`src/rtl/de_write_combiner.sv`:
```
// de_write_combiner
// Merges byte-masked writes from the draw engine into whole-word writes,
// queues completed words in a small FIFO towards the framebuffer port, and
// forwards reads only after every pending write has left the block so that
// read-after-write ordering holds at the memory.
module de_write_combiner #(
    parameter int DEPTH      = 4,   // completed-word FIFO entries, power of two
    parameter int IDLE_FLUSH = 8    // idle cycles before the combine register is pushed
) (
    input  logic        clk,
    input  logic        rst_n,

    // draw engine side
    input  logic        de_req,
    output logic        de_ack,
    input  logic [17:0] de_addr,
    input  logic [3:0]  de_nbyte,
    input  logic        de_rnw,
    input  logic [31:0] de_w_data,
    output logic [31:0] de_r_data,

    input  logic        flush,
    output logic        idle,

    // framebuffer memory side
    output logic        mem_req,
    input  logic        mem_ack,
    output logic [17:0] mem_addr,
    output logic [3:0]  mem_nbyte,
    output logic        mem_rnw,
    output logic [31:0] mem_w_data,
    input  logic [31:0] mem_r_data
);

    localparam int PTR_W = (DEPTH > 1) ? $clog2(DEPTH) : 1;
    localparam int CNT_W = PTR_W + 1;

    localparam logic [CNT_W-1:0] FIFO_FULL_CNT = CNT_W'(DEPTH);
    localparam logic [7:0]       IDLE_LIMIT    = 8'(IDLE_FLUSH);
    localparam logic [7:0]       IDLE_LAST     = 8'(IDLE_FLUSH - 1);
    localparam logic [3:0]       NBYTE_NONE    = 4'b1111;

    typedef enum logic [1:0] {
        ST_RUN    = 2'd0,
        ST_RDRAIN = 2'd1,
        ST_RREQ   = 2'd2,
        ST_RRESP  = 2'd3
    } state_t;

    // ------------------------------------------------------------------
    // State
    // ------------------------------------------------------------------
    state_t             state_q, state_d;

    // combine register
    logic               cv_q, cv_d;
    logic [17:0]        caddr_q, caddr_d;
    logic [3:0]         cnbyte_q, cnbyte_d;
    logic [31:0]        cdata_q, cdata_d;

    // completed-word FIFO control
    logic [PTR_W-1:0]   wr_ptr_q, wr_ptr_d;
    logic [PTR_W-1:0]   rd_ptr_q, rd_ptr_d;
    logic [CNT_W-1:0]   count_q, count_d;

    // idle counter and a flush request that is still waiting for FIFO space
    logic [7:0]         idle_cnt_q, idle_cnt_d;
    logic               flush_pend_q, flush_pend_d;

    // captured read request and read response
    logic [17:0]        raddr_q, raddr_d;
    logic [3:0]         rnbyte_q, rnbyte_d;
    logic [31:0]        rdata_q, rdata_d;

    // FIFO storage, no reset needed: only entries below count_q are ever read
    logic [17:0]        fifo_addr  [DEPTH];
    logic [3:0]         fifo_nbyte [DEPTH];
    logic [31:0]        fifo_data  [DEPTH];

    // ------------------------------------------------------------------
    // Decode
    // ------------------------------------------------------------------
    logic               fifo_full;
    logic               fifo_empty;
    logic               hit;
    logic               wr_acc;
    logic               wr_live;
    logic               req_acc;
    logic               head_req;
    logic               pop;
    logic               rd_xfer;
    logic               idle_fire;
    logic               flush_req;
    logic               drain;
    logic               drain_push;
    logic               miss_push;
    logic               push;
    logic [31:0]        merge_data;

    assign fifo_full  = (count_q == FIFO_FULL_CNT);
    assign fifo_empty = (count_q == '0);
    assign hit        = cv_q && (de_addr == caddr_q);

    // Write acceptance looks only at registered state and the request, never
    // at mem_ack, so a full FIFO frees up for new misses one cycle after a pop.
    assign wr_acc  = de_req && !de_rnw && (state_q == ST_RUN) &&
                     (!cv_q || hit || !fifo_full);
    // an all-masked write is acknowledged but carries nothing
    assign wr_live = wr_acc && (de_nbyte != NBYTE_NONE);
    assign req_acc = wr_acc || (state_q == ST_RRESP);

    // FIFO head is offered downstream whenever no read owns the port
    assign head_req = ((state_q == ST_RUN) || (state_q == ST_RDRAIN)) && !fifo_empty;
    assign pop      = head_req && mem_ack;
    assign rd_xfer  = (state_q == ST_RREQ) && mem_ack;

    // fires on the edge that completes the IDLE_FLUSH-th quiet cycle, and keeps
    // firing while the counter sits at its limit (e.g. FIFO was full)
    assign idle_fire = !req_acc && (idle_cnt_q >= IDLE_LAST);
    assign flush_req = flush || flush_pend_q;

    // Retire the combine register without a new write: explicit flush, idle
    // timeout, or draining ahead of a read. An accepted write takes priority
    // because it either merges into or displaces the register itself.
    assign drain      = cv_q && !fifo_full && !wr_acc &&
                        (flush_req || idle_fire || (state_q == ST_RDRAIN));
    assign drain_push = drain && (cnbyte_q != NBYTE_NONE);
    assign miss_push  = wr_live && cv_q && !hit && (cnbyte_q != NBYTE_NONE);
    assign push       = drain_push || miss_push;

    // byte-lane merge of a hit into the combine register
    for (genvar gi = 0; gi < 4; gi++) begin : g_merge
        assign merge_data[8*gi +: 8] = de_nbyte[gi] ? cdata_q[8*gi +: 8]
                                                    : de_w_data[8*gi +: 8];
    end

    // ------------------------------------------------------------------
    // Read-ordering FSM
    // ------------------------------------------------------------------

    // state register
    always_ff @(posedge clk or negedge rst_n) begin
        if (!rst_n) begin
            state_q <= ST_RUN;
        end else begin
            state_q <= state_d;
        end
    end

    // next state: a read waits until nothing is left in front of it
    always_comb begin
        state_d = state_q;
        case (state_q)
            ST_RUN: begin
                if (de_req && de_rnw) begin
                    state_d = ST_RDRAIN;
                end
            end
            ST_RDRAIN: begin
                if (!cv_q && fifo_empty && !pop) begin
                    state_d = ST_RREQ;
                end
            end
            ST_RREQ: begin
                if (mem_ack) begin
                    state_d = ST_RRESP;
                end
            end
            ST_RRESP: begin
                state_d = ST_RUN;
            end
            default: begin
                state_d = ST_RUN;
            end
        endcase
    end

    // outputs: downstream port is either the FIFO head or the pending read
    always_comb begin
        de_ack     = wr_acc || (state_q == ST_RRESP);
        de_r_data  = rdata_q;
        idle       = (state_q == ST_RUN) && !cv_q && fifo_empty;
        mem_req    = 1'b0;
        mem_rnw    = 1'b0;
        mem_addr   = '0;
        mem_nbyte  = NBYTE_NONE;
        mem_w_data = '0;
        if (state_q == ST_RREQ) begin
            mem_req   = 1'b1;
            mem_rnw   = 1'b1;
            mem_addr  = raddr_q;
            mem_nbyte = rnbyte_q;
        end else if (head_req) begin
            mem_req    = 1'b1;
            mem_addr   = fifo_addr[rd_ptr_q];
            mem_nbyte  = fifo_nbyte[rd_ptr_q];
            mem_w_data = fifo_data[rd_ptr_q];
        end
    end

    // ------------------------------------------------------------------
    // Datapath next-state
    // ------------------------------------------------------------------

    // combine register: merge on hit, reload on miss, clear when retired
    always_comb begin
        cv_d     = cv_q;
        caddr_d  = caddr_q;
        cnbyte_d = cnbyte_q;
        cdata_d  = cdata_q;
        if (wr_live) begin
            if (hit) begin
                cnbyte_d = cnbyte_q & de_nbyte;
                cdata_d  = merge_data;
            end else begin
                cv_d     = 1'b1;
                caddr_d  = de_addr;
                cnbyte_d = de_nbyte;
                cdata_d  = de_w_data;
            end
        end else if (drain) begin
            cv_d = 1'b0;
        end
    end

    // FIFO pointers and occupancy; push and pop may coincide
    always_comb begin
        wr_ptr_d = push ? wr_ptr_q + 1'b1 : wr_ptr_q;
        rd_ptr_d = pop  ? rd_ptr_q + 1'b1 : rd_ptr_q;
        count_d  = count_q;
        case ({push, pop})
            2'b10:   count_d = count_q + 1'b1;
            2'b01:   count_d = count_q - 1'b1;
            default: count_d = count_q;
        endcase
    end

    // idle counter saturates at its limit; a flush with nothing to push or
    // that already went out is forgotten
    always_comb begin
        if (req_acc) begin
            idle_cnt_d = '0;
        end else if (idle_cnt_q != IDLE_LIMIT) begin
            idle_cnt_d = idle_cnt_q + 1'b1;
        end else begin
            idle_cnt_d = idle_cnt_q;
        end
        flush_pend_d = flush_req && cv_q && !drain && !miss_push;
    end

    // read request is latched when it arrives; response captured on transfer
    always_comb begin
        raddr_d  = raddr_q;
        rnbyte_d = rnbyte_q;
        rdata_d  = rdata_q;
        if ((state_q == ST_RUN) && de_req && de_rnw) begin
            raddr_d  = de_addr;
            rnbyte_d = de_nbyte;
        end
        if (rd_xfer) begin
            rdata_d = mem_r_data;
        end
    end

    // ------------------------------------------------------------------
    // Registers
    // ------------------------------------------------------------------

    // control and datapath flops; reset discards anything pending
    always_ff @(posedge clk or negedge rst_n) begin
        if (!rst_n) begin
            cv_q         <= 1'b0;
            caddr_q      <= '0;
            cnbyte_q     <= NBYTE_NONE;
            cdata_q      <= '0;
            wr_ptr_q     <= '0;
            rd_ptr_q     <= '0;
            count_q      <= '0;
            idle_cnt_q   <= '0;
            flush_pend_q <= 1'b0;
            raddr_q      <= '0;
            rnbyte_q     <= NBYTE_NONE;
            rdata_q      <= '0;
        end else begin
            cv_q         <= cv_d;
            caddr_q      <= caddr_d;
            cnbyte_q     <= cnbyte_d;
            cdata_q      <= cdata_d;
            wr_ptr_q     <= wr_ptr_d;
            rd_ptr_q     <= rd_ptr_d;
            count_q      <= count_d;
            idle_cnt_q   <= idle_cnt_d;
            flush_pend_q <= flush_pend_d;
            raddr_q      <= raddr_d;
            rnbyte_q     <= rnbyte_d;
            rdata_q      <= rdata_d;
        end
    end

    // FIFO storage write; the combine register is always what gets pushed
    always_ff @(posedge clk) begin
        if (push) begin
            fifo_addr[wr_ptr_q]  <= caddr_q;
            fifo_nbyte[wr_ptr_q] <= cnbyte_q;
            fifo_data[wr_ptr_q]  <= cdata_q;
        end
    end

endmodule

```
`config.mk`:
```
export PLATFORM = asap7
export DESIGN_NAME = de_write_combiner
export DESIGN_NICKNAME = d
export VERILOG_FILES = /design/src/rtl/de_write_combiner.sv
export SDC_FILE = /design/constraint.sdc
export NUM_CORES = 1
export LEC_CHECK = 0
export BUFFER_PORTS_ARGS = -buffer_cell BUFx2_ASAP7_75t_R
export CORE_MARGIN = 1
export CORE_UTILIZATION = 35
export CORNER = BC
export CTS_BUF_LIST = BUFx8_ASAP7_75t_R
export DETAILED_ROUTE_END_ITERATION = 10
export GPL_TIMING_DRIVEN = 0
export PLACE_DENSITY = 0.5
export SYNTH_ARGS = -nofsm -noshare
export SYNTH_HDL_FRONTEND = slang
export SYNTH_SLANG_ARGS = --single-unit
export TNS_END_PERCENT = 20
```
`constraint.sdc`:
```
# times in ps, capacitances in fF
create_clock -name clk -period 265 [get_ports clk]
set_input_delay 13.25 -clock clk [delete_from_list [all_inputs] [get_ports clk]]
set_output_delay 13.25 -clock clk [all_outputs]
set_load 5 [all_outputs]
```
==> results of run 1 <==
==> logic make-up after synthesis <==
logic type      Yosys count
xor+xnor                 24
flops                   343
buf+inv                 332
compound gates          535
other cells               1
simple gates            498
==> cells in the final DEF, fill, tap and decap left out, types with 9 or more instances in the layout <==
master / netlist / routed
AO32x1: 23 / 22
XOR2x2: 16 / 16
BUFx3: 17 / 74
AOI21x1: 200 / 200
OA21x2: 51 / 51
OR2x2: 24 / 24
BUFx12f: 10 / 20
NOR2x1: 107 / 107
OAI21x1: 20 / 20
BUFx6f: 24 / 50
NAND2x1: 120 / 119
AO21x1: 130 / 128
AND2x2: 207 / 204
AND4x1: 9 / 9
TIEHIx1: 1 / 127
INVx1: 166 / 178
BUFx8: 0 / 54
DFFASRHQNx1: 127 / 127
AND3x1: 12 / 12
BUFx2: 103 / 608
OA211x2: 92 / 92
DFFHQNx1: 216 / 216
==> area by class of cell <==
cell class,instances,area (um2)
Fill cell,3489,373
Sequential cell,343,111
Multi-Input combinational cell,1057,107
Timing Repair Buffer,612,47.0
Buffer,151,18.2
Clock buffer,54,9.45
Inverter,167,7.39
Tap cell,243,7.09
Tie cell,127,5.55
Clock inverter,24,1.27
==> power groups by stage <==
| stage | registers [W] | clock network, W | logic (W) |
|---|---|---|---|
| floorplan | 0.00423 | 0 | 0.00619 |
| global placement | 0.00428 | 0 | 0.00749 |
| detailed placement | 0.00429 | 0 | 0.00754 |
| CTS | 0.00423 | 0.00172 | 0.00815 |
| global route | 0.00429 | 0.00179 | 0.00853 |
| finish | 0.00424 | 0.00170 | 0.00818 |
==> metrics by stage <==
stage               hold slack [ps]   util  TNS [ps]  worst slack, ps  instance area [um2]
finish                         4.42  0.457      -170            -5.90                  314
global route                  0.285  0.457     -1253            -12.8                  314
CTS                           0.225  0.454      -827            -14.9                  312
detailed placement             17.2  0.390     -2748            -17.6                  268
global placement               28.1  0.389     -2851            -32.1                  267
floorplan                     -12.5      -         0             12.4                  247
==> tightest hold or removal path, stage by stage <==
cell and delay (ps):
BUFx2 10, BUFx2 12, BUFx2 15, BUFx2 16, AO21x1 15
==> state kept, by name, indices dropped and copies added, names as in the netlist <==
signal and count:
caddr_q 18, cdata_q 32, cnbyte_q 4, count_q 3
cv_q 1, de_r_data 32, fifo_addr 72, fifo_data 128
fifo_nbyte 16, flush_pend_q 1, idle_cnt_q 8, raddr_q 18
rd_ptr_q 2, rnbyte_q 4, state_q 2, wr_ptr_q 2
==> per-layer routing <==
metal,up-vias,GRT usage,part of all wire
M1,7056,-,-
M2,10200,0.227,0.42
M3,740,0.199,0.49
M4,179,0.0215,0.066
M5,0,0.0201,0.027
M6,0,0,0
M7,-,0,0
==> timing repair <==
item                                   4_1_cts  5_1_grt
setup buffers                               28       23
gates cloned                                 2        3
pin swaps                                    8       52
resized for setup                          117       35
hold buffers                               372        0
endpoints found under the hold margin      169        0
setup endpoints to repair                  287      300
==> worst paths after layout <==
path,to,cells after the start,startpoint
worst max-delay path,fifo_data[3][7],10,caddr_q[2]
worst min-delay path,caddr_q[1],5,de_addr[1]
worst max register to register,fifo_data[3][7],10,caddr_q[2]
worst min register to register,fifo_addr[1][2],2,fifo_addr[1][2]
max in group asynchronous,cnbyte_q[0],8,rst_n
min in group asynchronous,cdata_q[13],6,rst_n
==> flow_metrics.env, run 1 <==
export IMPL_status="finished with violations"
export IMPL_violations="setup timing"
export IMPL_setup_viol=73
export IMPL_grt_ovfl_total=0
export IMPL_cts_buffer_depth=3
export IMPL_drtIter0Drc=285
export IMPL_start_util=0.352
export IMPL_gp_congestion=0.548
export IMPL_p_int_w=0.00864
export IMPL_wl_m2_um=2690
export IMPL_required_ps=320
export IMPL_fin_skew_ps=4.35
export IMPL_cts_sinks=343
export IMPL_cts_buffers_inserted=44
export IMPL_drc_errors=0
export IMPL_crit_type="flop to flop"
export IMPL_yosysUniqueCellTypes=42
export IMPL_yosysTopAreaCell="DFFHQNx1"
export IMPL_vias_per_cell=6.54
export IMPL_dpl_cell_count=2286
export IMPL_m4_length_um=429
export IMPL_wl_m3_um=3170
export IMPL_peakVddDrop_uv=11800
export IMPL_worst_slew_pin_slew_ps=135
export IMPL_postLayoutSetupSlackWorst_ps=-5.90
export IMPL_power_frac_clock=0.120
export IMPL_finalCriticalPeriod_ps=271
export IMPL_power_frac_comb=0.579
export IMPL_die_area_um2=799
export IMPL_wl_um=6470
export IMPL_crit_family="compound AO/OA/AOI/OAI gates"
export IMPL_path_clk_slew_ps=11
export IMPL_synth_comb_area_leader="compound AO/OA/AOI/OAI gates"
export IMPL_cp_slowest_cell="DFFASRHQNx1"
export IMPL_synth_top_cell_area_share=0.261
export IMPL_final_nets=2595
export IMPL_ys_top_cells_by_count="DFFHQNx1 (216), AND2x2 (207), AOI21x1 (200)"
export IMPL_ys_async_sr_fraction=0.370
export IMPL_gr_usage_all_layers=0.0961
export IMPL_clock_root_buffer="BUFx8"
export IMPL_cp_arrival_ps=326
export IMPL_slew_headroom=0.579
export IMPL_cp_num_buf_inv=3
export IMPL_synthCells=1733
export IMPL_yosysWarningCount=1
export IMPL_htree_num_levels=2
export IMPL_r2r_slack_ps=-6
export IMPL_io_pins=182
export IMPL_portBuffers=181
export IMPL_synth_compound_area_share=0.242
export IMPL_cts_tree="built"
export IMPL_slew_violations=0
export IMPL_grt_max_degree=45
export IMPL_fp_dieH_um=28.3
export IMPL_swShare=0.388
export IMPL_path_cells="XOR2x2 -> AND4x1 -> AND3x4 -> BUFx6f -> AO211x2 -> AO21x2 -> NOR2x2 -> BUFx6f -> BUFx12f -> AOI21x1"
export IMPL_rsz0062_at_grt="yes"
export IMPL_drive_above_1_share=0.496
export IMPL_p_seq_frac=0.300
export IMPL_drv_cap=0
export IMPL_leakagePower_nw=186
export IMPL_holdCritPathClass="primary input to flop"
export IMPL_syn_area_um2=242
export IMPL_vias=18200
export IMPL_cp_end_kind="flop"
export IMPL_grt_pass1_wl_um=9570
export IMPL_yosys_top_cells_area="DFFHQNx1 (26%), DFFASRHQNx1 (20%), AOI21x1 (9.7%)"
export IMPL_fin_crit_sh=1.02
export IMPL_yosys_area_share_simple=0.184
export IMPL_post_layout_nonfiller_instances=2778
export IMPL_max_freq_mhz=3690
export IMPL_hold_violations=0
export IMPL_synthAdderAreaFrac=0
export IMPL_grt_pass1_vias=17000
export IMPL_coreArea_um2=687
export IMPL_critPathMaxFanout=10
export IMPL_crit_path_frequent_cell="BUFx6f"
export IMPL_drt_wirelength_per_cell_um=2.33
export IMPL_cpPeakStageDelay_ps=45
export IMPL_synth_xor_area_share=0.0160
export IMPL_chipWidth_um=28.3
export IMPL_seq_area_frac_synth=0.460
export IMPL_n_antenna_cell=0
export IMPL_rows=97
export IMPL_synth_seq_cells=343
export IMPL_dp_hpwl_um=4340
export IMPL_p_per_area_nw_per_um2=44900
export IMPL_syn_avg_cell_area_um2=0.139
export IMPL_final_antenna_net_count=0
export IMPL_syn_to_final_growth_pct=30.0
export IMPL_finalPower_w=0.0141
export IMPL_worst_setup_path_start_kind="flop"
export IMPL_switching_power_w=0.00548
export IMPL_dr_pass1_iters=4
export IMPL_clk_latency_ps=65
export IMPL_synth_most_common_cell="DFFHQNx1"
export IMPL_synth_ff_type="DFFHQNx1"
Power figures use the tool's default switching activity.
==> run 2: changes to the inputs <==
--- a/config.mk
+++ b/config.mk
@@ -7,12 +7,13 @@
 export LEC_CHECK = 0
 export BUFFER_PORTS_ARGS = -buffer_cell BUFx2_ASAP7_75t_R
 export CORE_MARGIN = 1
-export CORE_UTILIZATION = 35
+export CORE_UTILIZATION = 43
 export CORNER = BC
 export CTS_BUF_LIST = BUFx8_ASAP7_75t_R
 export DETAILED_ROUTE_END_ITERATION = 10
 export GPL_TIMING_DRIVEN = 0
-export PLACE_DENSITY = 0.5
+export PLACE_DENSITY = 0.59
+export SLEW_MARGIN = 30
 export SYNTH_ARGS = -nofsm -noshare
 export SYNTH_HDL_FRONTEND = slang
 export SYNTH_SLANG_ARGS = --single-unit
==> flow_metrics.env, run 2 (same netlist as run 1, synthesis figures left out) <==
export IMPL_grt_pass1_vias=17100
export IMPL_grt_ovfl_total=0
export IMPL_final_nets=2582
export IMPL_vias=18400
export IMPL_r2r_slack_ps=-6
export IMPL_gp_congestion=0.550
export IMPL_hold_violations=0
export IMPL_drt_wirelength_per_cell_um=2.26
export IMPL_timing_hold_ws_ps=3.69
export IMPL_dpl_cell_count=2216
export IMPL_chipWidth_um=25.7
export IMPL_wl_m2_um=2420
export IMPL_clock_root_buffer="BUFx8"
export IMPL_fp_dieH_um=25.7
export IMPL_crit_family="compound AO/OA/AOI/OAI gates"
export IMPL_critPathMaxFanout=7
export IMPL_leakagePower_nw=184
export IMPL_rows=87
export IMPL_m4_length_um=496
export IMPL_cts_buffers_inserted=42
export IMPL_vias_per_cell=6.81
export IMPL_worst_setup_path_start_kind="flop"
export IMPL_portBuffers=181
export IMPL_crit_type="flop to flop"
export IMPL_layout_common_cells="BUFx2 (607), DFFHQNx1 (216), AND2x2 (204)"
export IMPL_cpPeakStageDelay_ps=46
export IMPL_rsz0062_at_grt="yes"
export IMPL_syn_to_final_growth_pct=28.3
export IMPL_slew_headroom=0.502
export IMPL_drive_above_1_share=0.492
export IMPL_coreArea_um2=556
export IMPL_fin_skew_ps=4.82
export IMPL_max_freq_mhz=3690
export IMPL_drtIter0Drc=336
export IMPL_largest_reg_flops=128
export IMPL_fin_crit_sh=1.02
export IMPL_cp_slowest_cell="DFFASRHQNx1"
export IMPL_cp_end_kind="flop"
export IMPL_grt_max_degree=45
export IMPL_dr_pass1_iters=4
export IMPL_layout_commonest_cell="BUFx2"
export IMPL_worst_slew_pin_slew_ps=159
export IMPL_slew_violations=0
export IMPL_path_clk_slew_ps=11
export IMPL_htree_num_levels=2
export IMPL_drc_errors=0
export IMPL_reg_top3="fifo_data (128), fifo_addr (72)"
export IMPL_top_register="fifo_data"
export IMPL_setup_viol=61
export IMPL_cts_buffer_depth=3
export IMPL_crit_path_frequent_cell="BUFx6f"
export IMPL_cp_arrival_ps=326
export IMPL_cts_sinks=343
export IMPL_start_util=0.435
export IMPL_cp_num_buf_inv=3
export IMPL_path_cells="XOR2x2 -> AND4x1 -> AND3x4 -> BUFx6f -> AO211x2 -> AO21x2 -> NOR2x2 -> BUFx6f -> BUFx12f -> AOI21x1"
export IMPL_gr_usage_all_layers=0.109
export IMPL_grt_pass1_wl_um=9210
export IMPL_cts_tree="built"
export IMPL_final_antenna_net_count=0
export IMPL_required_ps=319
export IMPL_p_per_area_nw_per_um2=45200
export IMPL_peakVddDrop_uv=9820
export IMPL_postLayoutSetupSlackWorst_ps=-6.26
export IMPL_post_layout_nonfiller_instances=2697
export IMPL_clk_latency_ps=66
export IMPL_finalCriticalPeriod_ps=271
export IMPL_io_pins=182
export IMPL_fillCellCount=2910
export IMPL_status="finished with violations"
export IMPL_drv_cap=0
export IMPL_dp_hpwl_um=4100
export IMPL_holdCritPathClass="primary input to flop"
export IMPL_n_antenna_cell=0
export IMPL_wl_um=6110
export IMPL_die_area_um2=661
export IMPL_violations="setup timing"
export IMPL_wl_m3_um=3010
## run 2: cell type report
cell class                      count  area [um2]  share of cell area
Buffer                            149        16.8              0.0543
Clock buffer                       56        9.80              0.0316
Clock inverter                     21       0.977             0.00315
Inverter                          167        7.41              0.0239
Multi-Input combinational cell   1057         107               0.345
Sequential cell                   343         111               0.359
Tap cell                          174        5.07              0.0164
Tie cell                          127        5.55              0.0179
Timing Repair Buffer              603        46.2               0.149
## run 2: per-stage QoR
step                      total power (W)  area, um2  TNS (ps)  setup WS, ps  utilization
after floorplan                    0.0104        247         0          12.4            -
after global routing               0.0145        310      -972         -11.5        0.558
after global placement             0.0117        265     -1629         -12.4        0.478
after detailed placement           0.0118        266     -2209         -14.6        0.479
after CTS                          0.0140        309      -808         -11.8        0.556
final                              0.0140        310      -207         -6.26        0.558
## run 2: path summary, 6_finish.rpt
kind                                         end            start  depth (start not counted)
worst max-delay path            fifo_data[3][13]      caddr_q[11]                         10
worst max register to register  fifo_data[3][13]      caddr_q[11]                         10
max in group asynchronous            cnbyte_q[3]            rst_n                          6
worst min-delay path                 caddr_q[10]      de_addr[10]                          5
min in group asynchronous            cnbyte_q[1]            rst_n                          6
worst min register to register   fifo_addr[1][7]  fifo_addr[1][7]                          2
## run 2: timing repair
item                                    4_1_cts  5_1_grt
hold buffers                                373        0
endpoints found under the setup margin      283      286
pin swaps                                    27       33
endpoints found under the hold margin       178        0
setup buffers                                24       18
resized for setup                           102       34
cloned                                        2        3
## run 2: power breakdown
group / leakage [nW] / internal [W] / switching, W / total (W)
Clock: 8.93 / 0.000967 / 0.000725 / 0.00169
Combinational: 129 / 0.00397 / 0.00410 / 0.00807
Sequential: 45.6 / 0.00365 / 0.000594 / 0.00424
## run 2: tightest hold or removal path: cells and delay by family
family                 cells  cell delay, ps
AO/OA/AOI/OAI              1              15
buffers and inverters      4              52
## run 2: routing by layer
layer,vias up,GRT usage,part of all wire
M5,2,0.0234,0.028
M3,925,0.227,0.49
M1,7031,-,-
M7,-,0,0
M2,10200,0.258,0.40
M4,187,0.0245,0.081
M6,0,0,0.00016
